<file path="config.mk">
export PLATFORM = ihp-sg13g2
export DESIGN_NAME = dff_piso_unld
export DESIGN_NICKNAME = d
export VERILOG_FILES = /design/src/rtl/dff_piso_unld.sv
export SDC_FILE = /design/constraint.sdc
export NUM_CORES = 1
export LEC_CHECK = 0
export BUFFER_PORTS_ARGS = -buffer_cell sg13g2_buf_2
export CORE_ASPECT_RATIO = 0.75
export CORE_MARGIN = 22
export CORE_UTILIZATION = 60
export DETAILED_ROUTE_END_ITERATION = 10
export PLACE_DENSITY = 0.84
export REMOVE_ABC_BUFFERS = 1
export SLEW_MARGIN = 20
export SYNTH_ARGS = -nofsm -noshare
export SYNTH_HDL_FRONTEND = slang
export SYNTH_SLANG_ARGS = --single-unit
</file>
<file path="constraint.sdc">
create_clock -name clk -period 1.9 [get_ports clk]
set_input_delay 0.095 -clock clk [delete_from_list [all_inputs] [get_ports clk]]
set_output_delay 0.095 -clock clk [all_outputs]
set_load 0.01 [all_outputs]
</file>
<file path="src/rtl/dff_piso_unld.sv">
// Parallel-in serial-out unloader: captures a WIDTH-bit word and streams it out
// one bit per accepted handshake, with a zero-bubble reload path on the last bit.
module dff_piso_unld #(
  parameter int WIDTH     = 32,
  parameter bit MSB_FIRST = 1'b0
) (
  input  logic             clk,
  input  logic             rst,
  input  logic             load_en,
  input  logic [WIDTH-1:0] data_i,
  output logic             load_ready,
  output logic             ser_o,
  output logic             ser_valid_o,
  input  logic             ser_ready_i,
  output logic             busy_o,
  output logic             done_o
);

  localparam int CW = $clog2(WIDTH + 1);
  localparam logic [CW-1:0] CNT_FULL = CW'(WIDTH);
  localparam logic [CW-1:0] CNT_ONE  = CW'(1);

  typedef enum logic {
    IDLE  = 1'b0,
    SHIFT = 1'b1
  } state_t;

  state_t           r_state;
  state_t           w_state_nxt;
  logic [WIDTH-1:0] r_shreg;
  logic [CW-1:0]    r_cnt;
  logic             r_done;

  logic             w_in_shift;
  logic             w_last;
  logic             w_load_acc;
  logic             w_bit_acc;
  logic             w_last_acc;
  logic [WIDTH-1:0] w_shifted;

  // Shift direction moves the next bit toward whichever end drives ser_o.
  assign w_shifted = MSB_FIRST ? {r_shreg[WIDTH-2:0], 1'b0}
                               : {1'b0, r_shreg[WIDTH-1:1]};

  always_comb begin
    w_state_nxt = r_state;
    w_in_shift  = (r_state == SHIFT);
    w_last      = (r_cnt == CNT_ONE);
    load_ready  = 1'b1;
    ser_valid_o = 1'b0;
    busy_o      = 1'b0;
    ser_o       = 1'b0;
    w_bit_acc   = 1'b0;
    w_last_acc  = 1'b0;
    w_load_acc  = 1'b0;

    case (r_state)
      IDLE: begin
        w_load_acc = load_en;
        if (w_load_acc) w_state_nxt = SHIFT;
      end
      SHIFT: begin
        // Accepting a new word is only safe once the final bit leaves this cycle.
        load_ready  = w_last && ser_ready_i;
        ser_valid_o = 1'b1;
        busy_o      = 1'b1;
        ser_o       = MSB_FIRST ? r_shreg[WIDTH-1] : r_shreg[0];
        w_bit_acc   = ser_ready_i;
        w_last_acc  = w_bit_acc && w_last;
        w_load_acc  = load_en && load_ready;
        if (w_last_acc && !w_load_acc) w_state_nxt = IDLE;
      end
      default: w_state_nxt = IDLE;
    endcase
  end

  always_ff @(posedge clk) begin
    if (rst) begin
      r_state <= IDLE;
      r_shreg <= '0;
      r_cnt   <= '0;
      r_done  <= 1'b0;
    end else begin
      r_state <= w_state_nxt;
      r_done  <= w_last_acc;
      if (w_load_acc) begin
        r_shreg <= data_i;
        r_cnt   <= CNT_FULL;
      end else if (w_bit_acc) begin
        r_shreg <= w_shifted;
        r_cnt   <= r_cnt - CNT_ONE;
      end
    end
  end

  assign done_o = r_done;

endmodule
</file>
### Yosys cells after proc, flatten, opt, wreduce, memory -nomap -nowiden

Cells that the tools add are included.

* register bits after elaboration: 40
* bits of input ports: 36
* output and inout bits: 5
* word-level logic and storage cells: 27

* add/subtract/negate cells: 1
* equal/unequal tests: 1
* muxes and demuxes: 12
* bitwise logic cells: 1
* reductions and logical operators: 7

Operators by type and width (number)
* $mux 32: 2
* $mux 6: 2
* $eq 6x1->1 const B: 1
* $mux 1: 6
* $sub 6x1->6 const B: 1
* $pmux 1 s2: 2
* $reduce_or 2->1: 2
* $logic_and 1x1->1: 3
* $reduce_bool 2->1: 1
* $logic_not 1->1: 1
* $not 1->1: 1

### Longest topological paths before layout

Gate-level depths: netlist (run 1).

* depth after elaboration: 7
* mapped depth: 6
* gate-level depth less buffers: 4

### Least setup slack after synthesis (run 1)

Ideal clock, no wire load.

* path type: flip-flop to flip-flop
* from: reg r_state
* to: reg r_shreg[0]
* setup time: 121 ps
* arrival: 897 ps
* required time: 1779 ps
* path slack: 882 ps
* cell stages (with the launch flop): 7
* buffers on the path: 2
* clock period less this slack: 1018 ps
* cells stage by stage: dfrbpq_1 > nand2b_1 > buf_2 > nand2_1 > buf_8 > nor2_1 > nor4_2

* longest elaborated chain between the ends: 3
* elaborated cells between the ends (all ways): 5
* those cells by class: mux: 3; bitwise: 1; reduce/logical: 1

RTL lines
* start: declaration: line 28 `state_t r_state;`
* start signal: assignment: line 84 `r_state <= w_state_nxt;`
* $not 1->1 (no source line)
* $pmux 1 s2: line 57 `case (r_state)`
* $mux 32 or $reduce_bool 2->1 (tied branches)
* end signal: assignment: line 87 `r_shreg <= data_i;`
* end signal: assignment: line 90 `r_shreg <= w_shifted;`
* end: declaration: line 30 `logic [WIDTH-1:0] r_shreg;`

Parallel ways exist; a longest one is shown, timed or not.
A chain may end at the register's enable or synchronous reset.

### Worst setup path in the final report (run 1)

* from: reg r_cnt[1]
* to: reg r_shreg[5]

* longest elaborated chain between the ends: 5
* elaborated cells between the ends (all ways): 6
* those cells by class: eq/ne: 1; mux: 2; reduce/logical: 3

RTL lines
* start: declaration: line 31 `logic [CW-1:0] r_cnt;`
* start signal: assignment: line 91 `r_cnt <= r_cnt - CNT_ONE;`
* $eq 6x1->1 *: line 48 `w_last = (r_cnt == CNT_ONE);`
* $logic_and 1x1->1 *: line 64 `load_ready = w_last && ser_ready_i;`
* $logic_and 1x1->1 *: line 70 `w_load_acc = load_en && load_ready;`
* $pmux 1 s2 *: line 57
* $mux 32 or $reduce_bool 2->1 (tied branches)

Mark *: on every way between the ends. The rest lies on a longest branch, timed or not.

==> flow_summary_export.csv, run 1 <==
group,metric,value,unit
outcome,outcome,"finished, final reports clean",
finish,finalCoreUtilization,67.6,%
setup_path,timing.critical_path.required,1990,ps
power,power.leakage,201,nW
logic_synthesis,syn_avg_cell_area,16.0,sq um
logic_synthesis,post_synth_inst_count,328,
setup_path,ff2ff_setup_slack,410,ps
logic_synthesis,synth.cells.most_frequent,"sg13g2_nor2_1 (132), sg13g2_dfrbpq_1 (40), sg13g2_o21ai_1 (32), sg13g2_mux2_1 (27), sg13g2_nor4_2 (26)",
clock_network,clock_tree.root_cell,"sg13g2_buf_4",
finish,insertedDiodeCount,0,
route,postRouteAntennaNets,0,
clock_network,postCtsResizedCells,0,
min_path,min-delay-path-class,"in2reg",
power,power.density_cell_area,326,nW/um^2
clock_network,ctsHoldBuffers,0,
timing,relSlewSlack,89.1,%
timing,report.final.setup_viol,0,
clock_network,clock_tree_from_tritoncts,"done",
global_route,grt.overflow.total,0,
route,top_signal_layer_used,"Metal5",
logic_synthesis,synth.cell_area,5260,sq um
route,drt_drc_violations_left,0,
timing,period_share,78.3,%
setup_path,crit_path_frequent_cell,"sg13g2_buf_1",
route,drt_pass1_iterations,4,
setup_path,timing.reg2reg.worst_path_depth,6,
finish,fin_nets,462,
route,dr.first_iter.drc_count,142,
timing,clock.fmax,672,MHz
floorplanning,design.core.area,8570,sq um
floorplanning,tapcell.inserted,0,
route,wl_metal3,4.20,mm
timing,worst_slew_pin_slew,274,ps
setup_path,timing.critical_path.fanout_max,8,
logic_synthesis,yosys-top-cells-area,"sg13g2_dfrbpq_1 (37%), sg13g2_nor2_1 (18%), sg13g2_nor4_2 (11%)",
route,metal4_wirelength,240,um
logic_synthesis,synth_most_common_cell,"sg13g2_nor2_1",
placed_design,place_congestion,0.509,
logic_synthesis,yosysTopAreaCell,"sg13g2_dfrbpq_1",
placed_design,place.port_buffers,40,
floorplanning,rows,21,
timing,drv_fanout,0,
setup_path,critical_path.endpoint_type,"flop",
logic_synthesis,postSynth.topFlopCell,"sg13g2_dfrbpq_1",
setup_path,r2r_start,"r_cnt[1]",
global_route,grt_pass1_vias,2534,
timing,post_route_clock_skew,3.46,ps
route,totalWireLength,9.45,mm
clock_network,numClockSinks,40,
clock_network,path_clk_slew,40,ps
setup_path,slowest_stage,"sg13g2_nand4_1",
route,avgRoutedWirePerCell,22.3,um
logic_synthesis,synth-seq-cells,40,
floorplanning,boundaryPins,41,
setup_path,cp_data_arrival_time,1580,ps
timing,setup_total_negative_slack,0,ps
route,wirelength_metal2,5.00,mm
logic_synthesis,ys_seq_area_share,37.2,%
global_route,antenna_found_initial,0,
timing,finalHoldViolations,0,
setup_path,timing_worst_setup_path_type,"reg2reg",
global_route,pin_count_of_the_biggest_net_entering_global_routing,9,
timing,unrepaired_setup_endpoints_after_global_routing,"false",
finish,area_delta_synth_final,10.2,%
timing,drv_slew,0,
setup_path,cp_slowest_stage_delay,230,ps
timing,period_minus_slack,1490,ps
route,post_drt_via_cell_ratio,5.67,
route,route.vias.total,2403,
min_path,hold_path_depth,3,
finish,layout.filler_cells,443,
global_route,grtUsageTotal,7.05,%
floorplanning,start_util,61.4,%
clock_network,cts-buffers-inserted,9,
clock_network,cts_max_path_buffers,2,
setup_path,timing.critical_path.from_type,"flop",
placed_design,post-dp-hpwl,7.54,mm
setup_path,reg2reg_to,"r_shreg[5]",
floorplanning,floorplan.die_area,19000,sq um
clock_network,post_cts.repair.setup_buffers,0,
setup_path,critical_path.endpoint,"r_shreg[5]",
floorplanning,die_height,125,um
setup_path,cp-startpoint,"r_cnt[1]",
clock_network,htreeDepth,3,
logic_synthesis,yosys_warnings,1,
finish,ratio_of_cells_with_drive_above_1_in_the_final_layout,19.6,%
logic_synthesis,yosys.area.top_type_share,37.2,%
setup_path,path_cells,"nor3_2 -> nand4_1 -> buf_1 -> buf_1 -> mux2_2 -> nor4_1",
logic_synthesis,yosysUniqueCellTypes,29,
floorplanning,die_w,152,um
power,vdd.ir_drop.worst,2.62,mV
clock_network,clkLatencyLatePin,230,ps
power,fin_total_pwr,0.00189,W
global_route,global_route_wire_length_before_repair,15.5,mm
run,max_cap_violations,0,
==> stage by stage <==
step / cell area (sq um) / std cells / worst slack, ps / hold WS (ps)
global placement: 5650 / 414 / 559 / 247
detailed placement: 5650 / 414 / 440 / 251
floorplan: 5050 / 341 / -493 / 148
global route: 5800 / 424 / 331 / 72.4
CTS: 5780 / 423 / 427 / 4.55
finish: 5800 / 424 / 413 / 85.7
==> worst min-delay path by stage <==
stage / startpoint / end / slack (ps)
finish: data_i[2] / r_shreg[2] / 90
global route: data_i[2] / r_shreg[2] / 70
CTS: rst / r_shreg[31] / 5
detailed placement: rst / r_cnt[5] / 250
global placement: rst / r_state / 250
floorplan: rst / r_shreg[31] / 150
==> state kept, by name, summed over array words and instances, names as in the netlist <==
register / cells
done_o: 1
r_state: 1
r_cnt: 6
r_shreg: 32
==> cell families (layout without fill, tap and decap cells) <==
| logic type | Yosys count | after routing | synth area share (%) |
|---|---|---|---|
| AO/OA/AOI/OAI | 36 | 36 | 6.34 |
| buffers and inverters | 29 | 86 | 9.79 |
| AND/OR/NAND/NOR | 186 | 186 | 34.2 |
| XOR/XNOR | 4 | 4 | 1.10 |
| multiplexers | 32 | 32 | 11.2 |
| other | 1 | 40 | 0.138 |
| flip-flops | 40 | 40 | 37.2 |
==> routing by layer <==
metal / up-vias / global-route usage, %
Metal1: 1299 / -
Metal2: 1052 / 17.2
Metal4: 2 / 0.293
Metal5: - / 0
Metal3: 50 / 11.4
==> critical path: cells and delay by family, from the launching register on <==
kind	cells	cell delay, ps
DFF	1	210
buffers and inverters	2	440
muxes	1	180
and+or+nand+nor	3	520
==> where the power goes <==
group          switching, W  total (W)  internal [W]
clock network      0.000189   0.000362      0.000173
registers         0.0000354    0.00126       0.00122
logic              0.000151   0.000270      0.000119
total              0.000376    0.00189       0.00152
==> layout make-up <==
cell class | instances | area, sq um | share of cell area (%)
multi-input cells | 258 | 2780 | 47.9
flip-flops and latches | 40 | 1960 | 33.8
repair buffers | 74 | 621 | 10.7
tie cells | 40 | 290 | 5.01
clock buffers | 9 | 131 | 2.25
inverters | 3 | 16.3 | 0.282
==> cell usage in the layout (no fill, tap or decap) <==
cell type / n
sg13g2_buf_1: 32
sg13g2_nand2b_1: 3
sg13g2_a21oi_1: 2
sg13g2_nor2_1: 132
sg13g2_inv_1: 3
sg13g2_nand3_1: 3
sg13g2_nand4_1: 1
sg13g2_o21ai_1: 32
sg13g2_or2_1: 2
sg13g2_buf_4: 9
sg13g2_nor4_1: 6
sg13g2_xnor2_1: 3
sg13g2_nor2b_2: 1
sg13g2_dfrbpq_1: 40
sg13g2_and2_1: 2
sg13g2_nand2_1: 4
sg13g2_buf_2: 41
sg13g2_nor4_2: 26
sg13g2_nor2b_1: 3
sg13g2_nand3b_1: 1
sg13g2_mux2_1: 27
sg13g2_dlygate4sd3_1: 1
sg13g2_tiehi: 40
sg13g2_nor3_1: 1
sg13g2_a221oi_1: 1
sg13g2_nor3_2: 1
sg13g2_mux2_2: 5
sg13g2_xor2_1: 1
sg13g2_a22oi_1: 1
Power figures use the tool's default switching activity.
==> run 2: changes to the inputs <==
--- a/config.mk
+++ b/config.mk
@@ -8,9 +8,9 @@
 export BUFFER_PORTS_ARGS = -buffer_cell sg13g2_buf_2
 export CORE_ASPECT_RATIO = 0.75
 export CORE_MARGIN = 22
-export CORE_UTILIZATION = 60
+export CORE_UTILIZATION = 59
 export DETAILED_ROUTE_END_ITERATION = 10
-export PLACE_DENSITY = 0.84
+export PLACE_DENSITY = 0.83
 export REMOVE_ABC_BUFFERS = 1
 export SLEW_MARGIN = 20
 export SYNTH_ARGS = -nofsm -noshare
==> constraint.sdc (replaced) <==
create_clock -name clk -period 1.6 [get_ports clk]
set_input_delay 0.08 -clock clk [delete_from_list [all_inputs] [get_ports clk]]
set_output_delay 0.08 -clock clk [all_outputs]
set_load 0.01 [all_outputs]
==> run 2 against run 1 <==
Against the previous run: first-iteration DRC count shrank 42%; clock power rose by 19%; global-route usage fell by 0.099 points.
==> flow_summary_export.csv, run 2 (synthesized netlist as in run 1, its figures left out) <==
group,metric,value,unit
setup_path,crit_buf_inv,2,
setup_path,timing.critical_path.from_type,"flop",
setup_path,path_cells,"nor3_2 -> nand4_1 -> buf_1 -> buf_1 -> mux2_1 -> nor4_2",
timing,holdWs,74.8,ps
finish,finalCoreUtilization,67.5,%
clock_network,postCtsResizedCells,0,
run,max_cap_violations,0,
timing,drv_slew,0,
global_route,global_route_wire_length_before_repair,15.2,mm
clock_network,clock_tree_from_tritoncts,"done",
floorplanning,die_w,153,um
finish,final_cell_count_no_fill,430,
floorplanning,floorplan.die_area,19300,sq um
route,avgRoutedWirePerCell,22.1,um
power,seq_power_share,66.4,%
finish,largest_register_ff_count,32,
clock_network,clkLatencyLatePin,230,ps
placed_design,place_congestion,0.504,
power,p_comb_share,14.4,%
finish,seqCellArea,1960,sq um
clock_network,htreeDepth,3,
setup_path,timing.critical_path.required,1680,ps
route,dr.first_iter.drc_count,82,
global_route,grtUsageTotal,6.95,%
route,metal4_wirelength,246,um
finish,fin_nets,468,
power,power.leakage,201,nW
timing,relSlewSlack,87.9,%
power,vdd.ir_drop.worst,2.55,mV
route,route.vias.total,2422,
timing,worst_slew_pin_slew,303,ps
finish,ratio_of_cells_with_drive_above_1_in_the_final_layout,19.5,%
finish,area_delta_synth_final,11.0,%
route,drt_pass1_iterations,4,
global_route,grt_pass1_vias,2537,
timing,report.final.setup_viol,0,
finish,biggest_register,"r_shreg",
finish,insertedDiodeCount,0,
route,post_drt_via_cell_ratio,5.63,
power,fin_total_pwr,0.00225,W
clock_network,post_cts.repair.setup_buffers,0,
timing,setup_total_negative_slack,0,ps
global_route,grt.overflow.total,0,
clock_network,ctsHoldBuffers,1,
route,postRouteAntennaNets,0,
setup_path,cp_data_arrival_time,1420,ps
floorplanning,die_height,126,um
power,switchingPower,0.000448,W
floorplanning,tapcell.inserted,0,
floorplanning,start_util,60.8,%
floorplanning,rows,21,
setup_path,crit_path_frequent_cell,"sg13g2_buf_1",
route,drt_drc_violations_left,0,
clock_network,cts-buffers-inserted,9,
route,wirelength_metal2,5.08,mm
power,power.density_cell_area,385,nW/um^2
placed_design,place.port_buffers,40,
finish,layout.filler_cells,451,
power,share_clk_of_total_power,19.2,%
setup_path,timing_worst_setup_path_type,"reg2reg",
floorplanning,boundaryPins,41,
timing,clock.fmax,744,MHz
placed_design,dp_cells,420,
timing,unrepaired_setup_endpoints_after_global_routing,"false",
route,wl_metal3,4.15,mm
min_path,min-delay-path-class,"in2reg",
floorplanning,design.core.area,8650,sq um
clock_network,clock_tree.root_cell,"sg13g2_buf_4",
global_route,antenna_found_initial,0,
finish,multi_input_area,2780,sq um
clock_network,numClockSinks,40,
outcome,outcome,"finished, final reports clean",
clock_network,path_clk_slew,40,ps
power,cell_internal_pwr,0.00180,W
setup_path,slowest_stage,"sg13g2_dfrbpq_1",
timing,post_route_clock_skew,7.19,ps
timing,period_share,84.0,%
global_route,pin_count_of_the_biggest_net_entering_global_routing,9,
placed_design,post-dp-hpwl,7.49,mm
finish,mostFrequentLayoutCells,"sg13g2_nor2_1 (132), sg13g2_buf_2 (42), sg13g2_dfrbpq_1 (40), sg13g2_tiehi (40), sg13g2_buf_1 (37)",
finish,layout_commonest_cell,"sg13g2_nor2_1",
timing,drv_fanout,0,
clock_network,cts_max_path_buffers,2,
setup_path,cp_top_family,"simple AND/OR/NAND/NOR gates",
power,power.switching_fraction,19.9,%
setup_path,critical_path.endpoint_type,"flop",
timing,finalHoldViolations,0,
setup_path,timing.critical_path.fanout_max,6,
setup_path,cp_slowest_stage_delay,200,ps
route,totalWireLength,9.52,mm
timing,period_minus_slack,1340,ps
finish,reg.largest.list,"r_shreg (32), r_cnt (6)",
run 2: cell types whose count changed in the layout (fill, tap and decap cells not counted):
cell,delta
sg13g2_buf_1,+5
sg13g2_buf_2,+1
run 2: area by class of cell:
cell class | count | share of cell area [%]
clock buffers | 9 | 2.24
flip-flops and latches | 40 | 33.5
repair buffers | 80 | 11.4
inverters | 3 | 0.280
multi-input cells | 258 | 47.6
tie cells | 40 | 4.97
run 2: per-stage QoR:
step                instance area (sq um)  worst slack, ps
floorplan                            5050             -793
global placement                     5700              359
detailed placement                   5700              307
CTS                                  5840              264
global route                         5840              151
finish                               5840              257
run 2: worst reg2reg max path, stage delays in order (launching register included):
cell and delay (ps):
sg13g2_dfrbpq_1 200, sg13g2_nor3_2 120, sg13g2_nand4_1 150, sg13g2_buf_1 170
sg13g2_buf_1 190, sg13g2_mux2_1 190, sg13g2_nor4_2 170
run 2: routing by layer:
layer	global-route usage, %	vias up	part of all wire, %
Metal5	0	-	0.38
Metal4	0	3	2.6
Metal3	11.3	52	44
Metal2	17.2	1059	53
Metal1	-	1308	-
run 2: path summary, 6_finish.rpt:
path | endpoint | cells after the start | slack [ps] | start
min reg2reg | r_shreg[4] | 2 | 330 | r_shreg[5]
max reg2reg | r_shreg[18] | 6 | 260 | r_cnt[1]
max | r_shreg[18] | 6 | 260 | r_cnt[1]
min | r_shreg[5] | 3 | 70 | data_i[5]
run 2: power groups by stage:
| stage | clock network, W | logic [W] | registers, W |
|---|---|---|---|
| floorplan | 0 | 0.000220 | 0.00150 |
| global placement | 0 | 0.000305 | 0.00151 |
| detailed placement | 0 | 0.000317 | 0.00151 |
| CTS | 0.000445 | 0.000320 | 0.00149 |
| global route | 0.000479 | 0.000358 | 0.00150 |
| finish | 0.000432 | 0.000323 | 0.00149 |
==> run 3: changes to the inputs <==
--- a/config.mk
+++ b/config.mk
@@ -8,9 +8,9 @@
 export BUFFER_PORTS_ARGS = -buffer_cell sg13g2_buf_2
 export CORE_ASPECT_RATIO = 0.75
 export CORE_MARGIN = 22
-export CORE_UTILIZATION = 59
+export CORE_UTILIZATION = 53
 export DETAILED_ROUTE_END_ITERATION = 10
-export PLACE_DENSITY = 0.83
+export PLACE_DENSITY = 0.79
 export REMOVE_ABC_BUFFERS = 1
 export SLEW_MARGIN = 20
 export SYNTH_ARGS = -nofsm -noshare
==> constraint.sdc (replaced) <==
create_clock -name clk -period 1.2 [get_ports clk]
set_input_delay 0.06 -clock clk [delete_from_list [all_inputs] [get_ports clk]]
set_output_delay 0.06 -clock clk [all_outputs]
set_load 0.01 [all_outputs]
==> run 3 against run 2 <==
Against the previous run: sequential power up 34%; cell area increased by 1.5%; power up 34%; largest cell class unchanged; hold slack got worse by 7.6 ps; critical endpoint is now r_shreg[26].
==> flow_summary_export.csv, run 3 (synthesized netlist as in run 1, its figures left out) <==
group,metric,value,unit
outcome,outcome,"finished, final reports clean",
route,post_drt_via_cell_ratio,5.63,
setup_path,r2r_start,"r_cnt[4]",
global_route,grt_pass1_vias,2512,
setup_path,timing.reg2reg.worst_path_depth,6,
setup_path,crit_buf_inv,2,
finish,layout_commonest_cell,"sg13g2_nor2_1",
finish,mostFrequentLayoutCells,"sg13g2_nor2_1 (132), sg13g2_buf_2 (49), sg13g2_dfrbpq_1 (40), sg13g2_tiehi (40), sg13g2_o21ai_1 (32)",
route,drt_drc_violations_left,0,
route,avgRoutedWirePerCell,23.5,um
route,drt_pass1_iterations,4,
route,route.vias.total,2422,
placed_design,dp_worst_setup_slack,15.4,ps
finish,insertedDiodeCount,0,
setup_path,critical_path.endpoint_type,"flop",
finish,area_delta_synth_final,12.7,%
finish,ratio_of_cells_with_drive_above_1_in_the_final_layout,23.5,%
setup_path,critical_path.endpoint,"r_shreg[26]",
floorplanning,rows,22,
clock_network,path_clk_slew,40,ps
global_route,pin_count_of_the_biggest_net_entering_global_routing,9,
placed_design,post-dp-hpwl,7.91,mm
timing,finalHoldViolations,0,
floorplanning,die_height,130,um
floorplanning,floorplan.die_area,20700,sq um
power,vdd.ir_drop.worst,7.03,mV
timing,holdWs,67.3,ps
setup_path,cp_top_family,"simple AND/OR/NAND/NOR gates",
setup_path,timing.critical_path.required,1280,ps
finish,biggest_register,"r_shreg",
setup_path,cp-startpoint,"r_cnt[4]",
timing,period_share,95.9,%
floorplanning,start_util,55.2,%
timing,clock.fmax,869,MHz
finish,final_design_area_no_fill,5930,sq um
setup_path,reg2reg_to,"r_shreg[26]",
floorplanning,tapcell.inserted,0,
timing,layout_setup_ws,48.8,ps
timing,relSlewSlack,89.6,%
timing,drv_slew,0,
global_route,global_route_wire_length_before_repair,16.0,mm
min_path,min-delay-path-class,"in2reg",
route,dr.first_iter.drc_count,168,
setup_path,timing_worst_setup_path_type,"reg2reg",
setup_path,path_cells,"nor3_2 -> nand4_1 -> buf_4 -> buf_2 -> mux2_1 -> nor4_2",
timing,post_route_clock_skew,4.40,ps
floorplanning,die_w,159,um
power,power.density_cell_area,509,nW/um^2
setup_path,timing.critical_path.from_type,"flop",
setup_path,cp_data_arrival_time,1230,ps
run,max_cap_violations,0,
setup_path,cp_slowest_stage_delay,200,ps
placed_design,postPlaceCellArea,5720,sq um
timing,unrepaired_setup_endpoints_after_global_routing,"false",
placed_design,place_congestion,0.497,
setup_path,timing.critical_path.fanout_max,8,
global_route,grtUsageTotal,6.60,%
floorplanning,design.core.area,9540,sq um
route,postRouteAntennaNets,0,
setup_path,ff2ff_setup_slack,50,ps
timing,worst_slew_pin_slew,262,ps
finish,largest_register_ff_count,32,
floorplanning,boundaryPins,41,
route,totalWireLength,10.1,mm
power,power.leakage,257,nW
clock_network,htreeDepth,3,
global_route,grt.overflow.total,0,
timing,drv_fanout,0,
setup_path,cp.depth,6,
timing,setup_total_negative_slack,0,ps
setup_path,slowest_stage,"sg13g2_dfrbpq_1",
global_route,antenna_found_initial,0,
timing,report.final.setup_viol,0,
clock_network,clock_tree.root_cell,"sg13g2_buf_4",
finish,reg.largest.list,"r_shreg (32), r_cnt (6)",
clock_network,numClockSinks,40,
clock_network,cts_max_path_buffers,2,
finish,fin_nets,468,
clock_network,clkLatencyLatePin,220,ps
clock_network,cts-buffers-inserted,9,
timing,period_minus_slack,1150,ps
placed_design,place.port_buffers,40,
clock_network,clock_tree_from_tritoncts,"done",
==> run 3: through the flow <==
| stage | power [W] | std cells | utilization, % |
|---|---|---|---|
| floorplan | 0.00229 | 341 | - |
| global placement | 0.00243 | 418 | 59.9 |
| detailed placement | 0.00245 | 418 | 59.9 |
| CTS | 0.00301 | 428 | 61.5 |
| global route | 0.00314 | 430 | 62.2 |
| finish | 0.00302 | 430 | 62.2 |
==> run 3: how the worst min path moves through the flow <==
stage	from	to	slack (ps)	cells past startpoint
floorplan	rst	r_shreg[31]	110	1
global placement	rst	r_state	210	2
detailed placement	rst	r_state	220	2
CTS	data_i[3]	r_shreg[3]	50	3
global route	data_i[4]	r_shreg[4]	50	3
finish	data_i[4]	r_shreg[4]	70	3
==> run 3: repair_timing <==
item	CTS	global route
resized for setup	0	8
setup buffers	0	2
endpoints found under the setup margin	0	34
hold buffers	1	0
endpoints found under the hold margin	3	0
==> run 3: layout make-up <==
type                       count  area (sq um)
timing repair buffer          80           715
clock buffer                   9           131
inverter                       3          16.3
multi-input combinational    258          2820
fill                         500          3610
tie                           40           290
sequential                    40          1960
==> run 3: tightest hold or removal path: stages <==
cell and delay, ps:
sg13g2_buf_2 60, sg13g2_o21ai_1 90, sg13g2_nor4_1 40
==> run 3: per-layer routing <==
layer,wire length (um),GRT usage [%]
Metal2,5210,16.3
Metal3,4450,10.8
Metal4,434,0
Metal5,0,0
==> run 3: where the power goes <==
group          internal [W]  total, W  switching [W]
combinational      0.000199  0.000451       0.000252
clock              0.000275  0.000574       0.000299
sequential          0.00194   0.00199      0.0000556
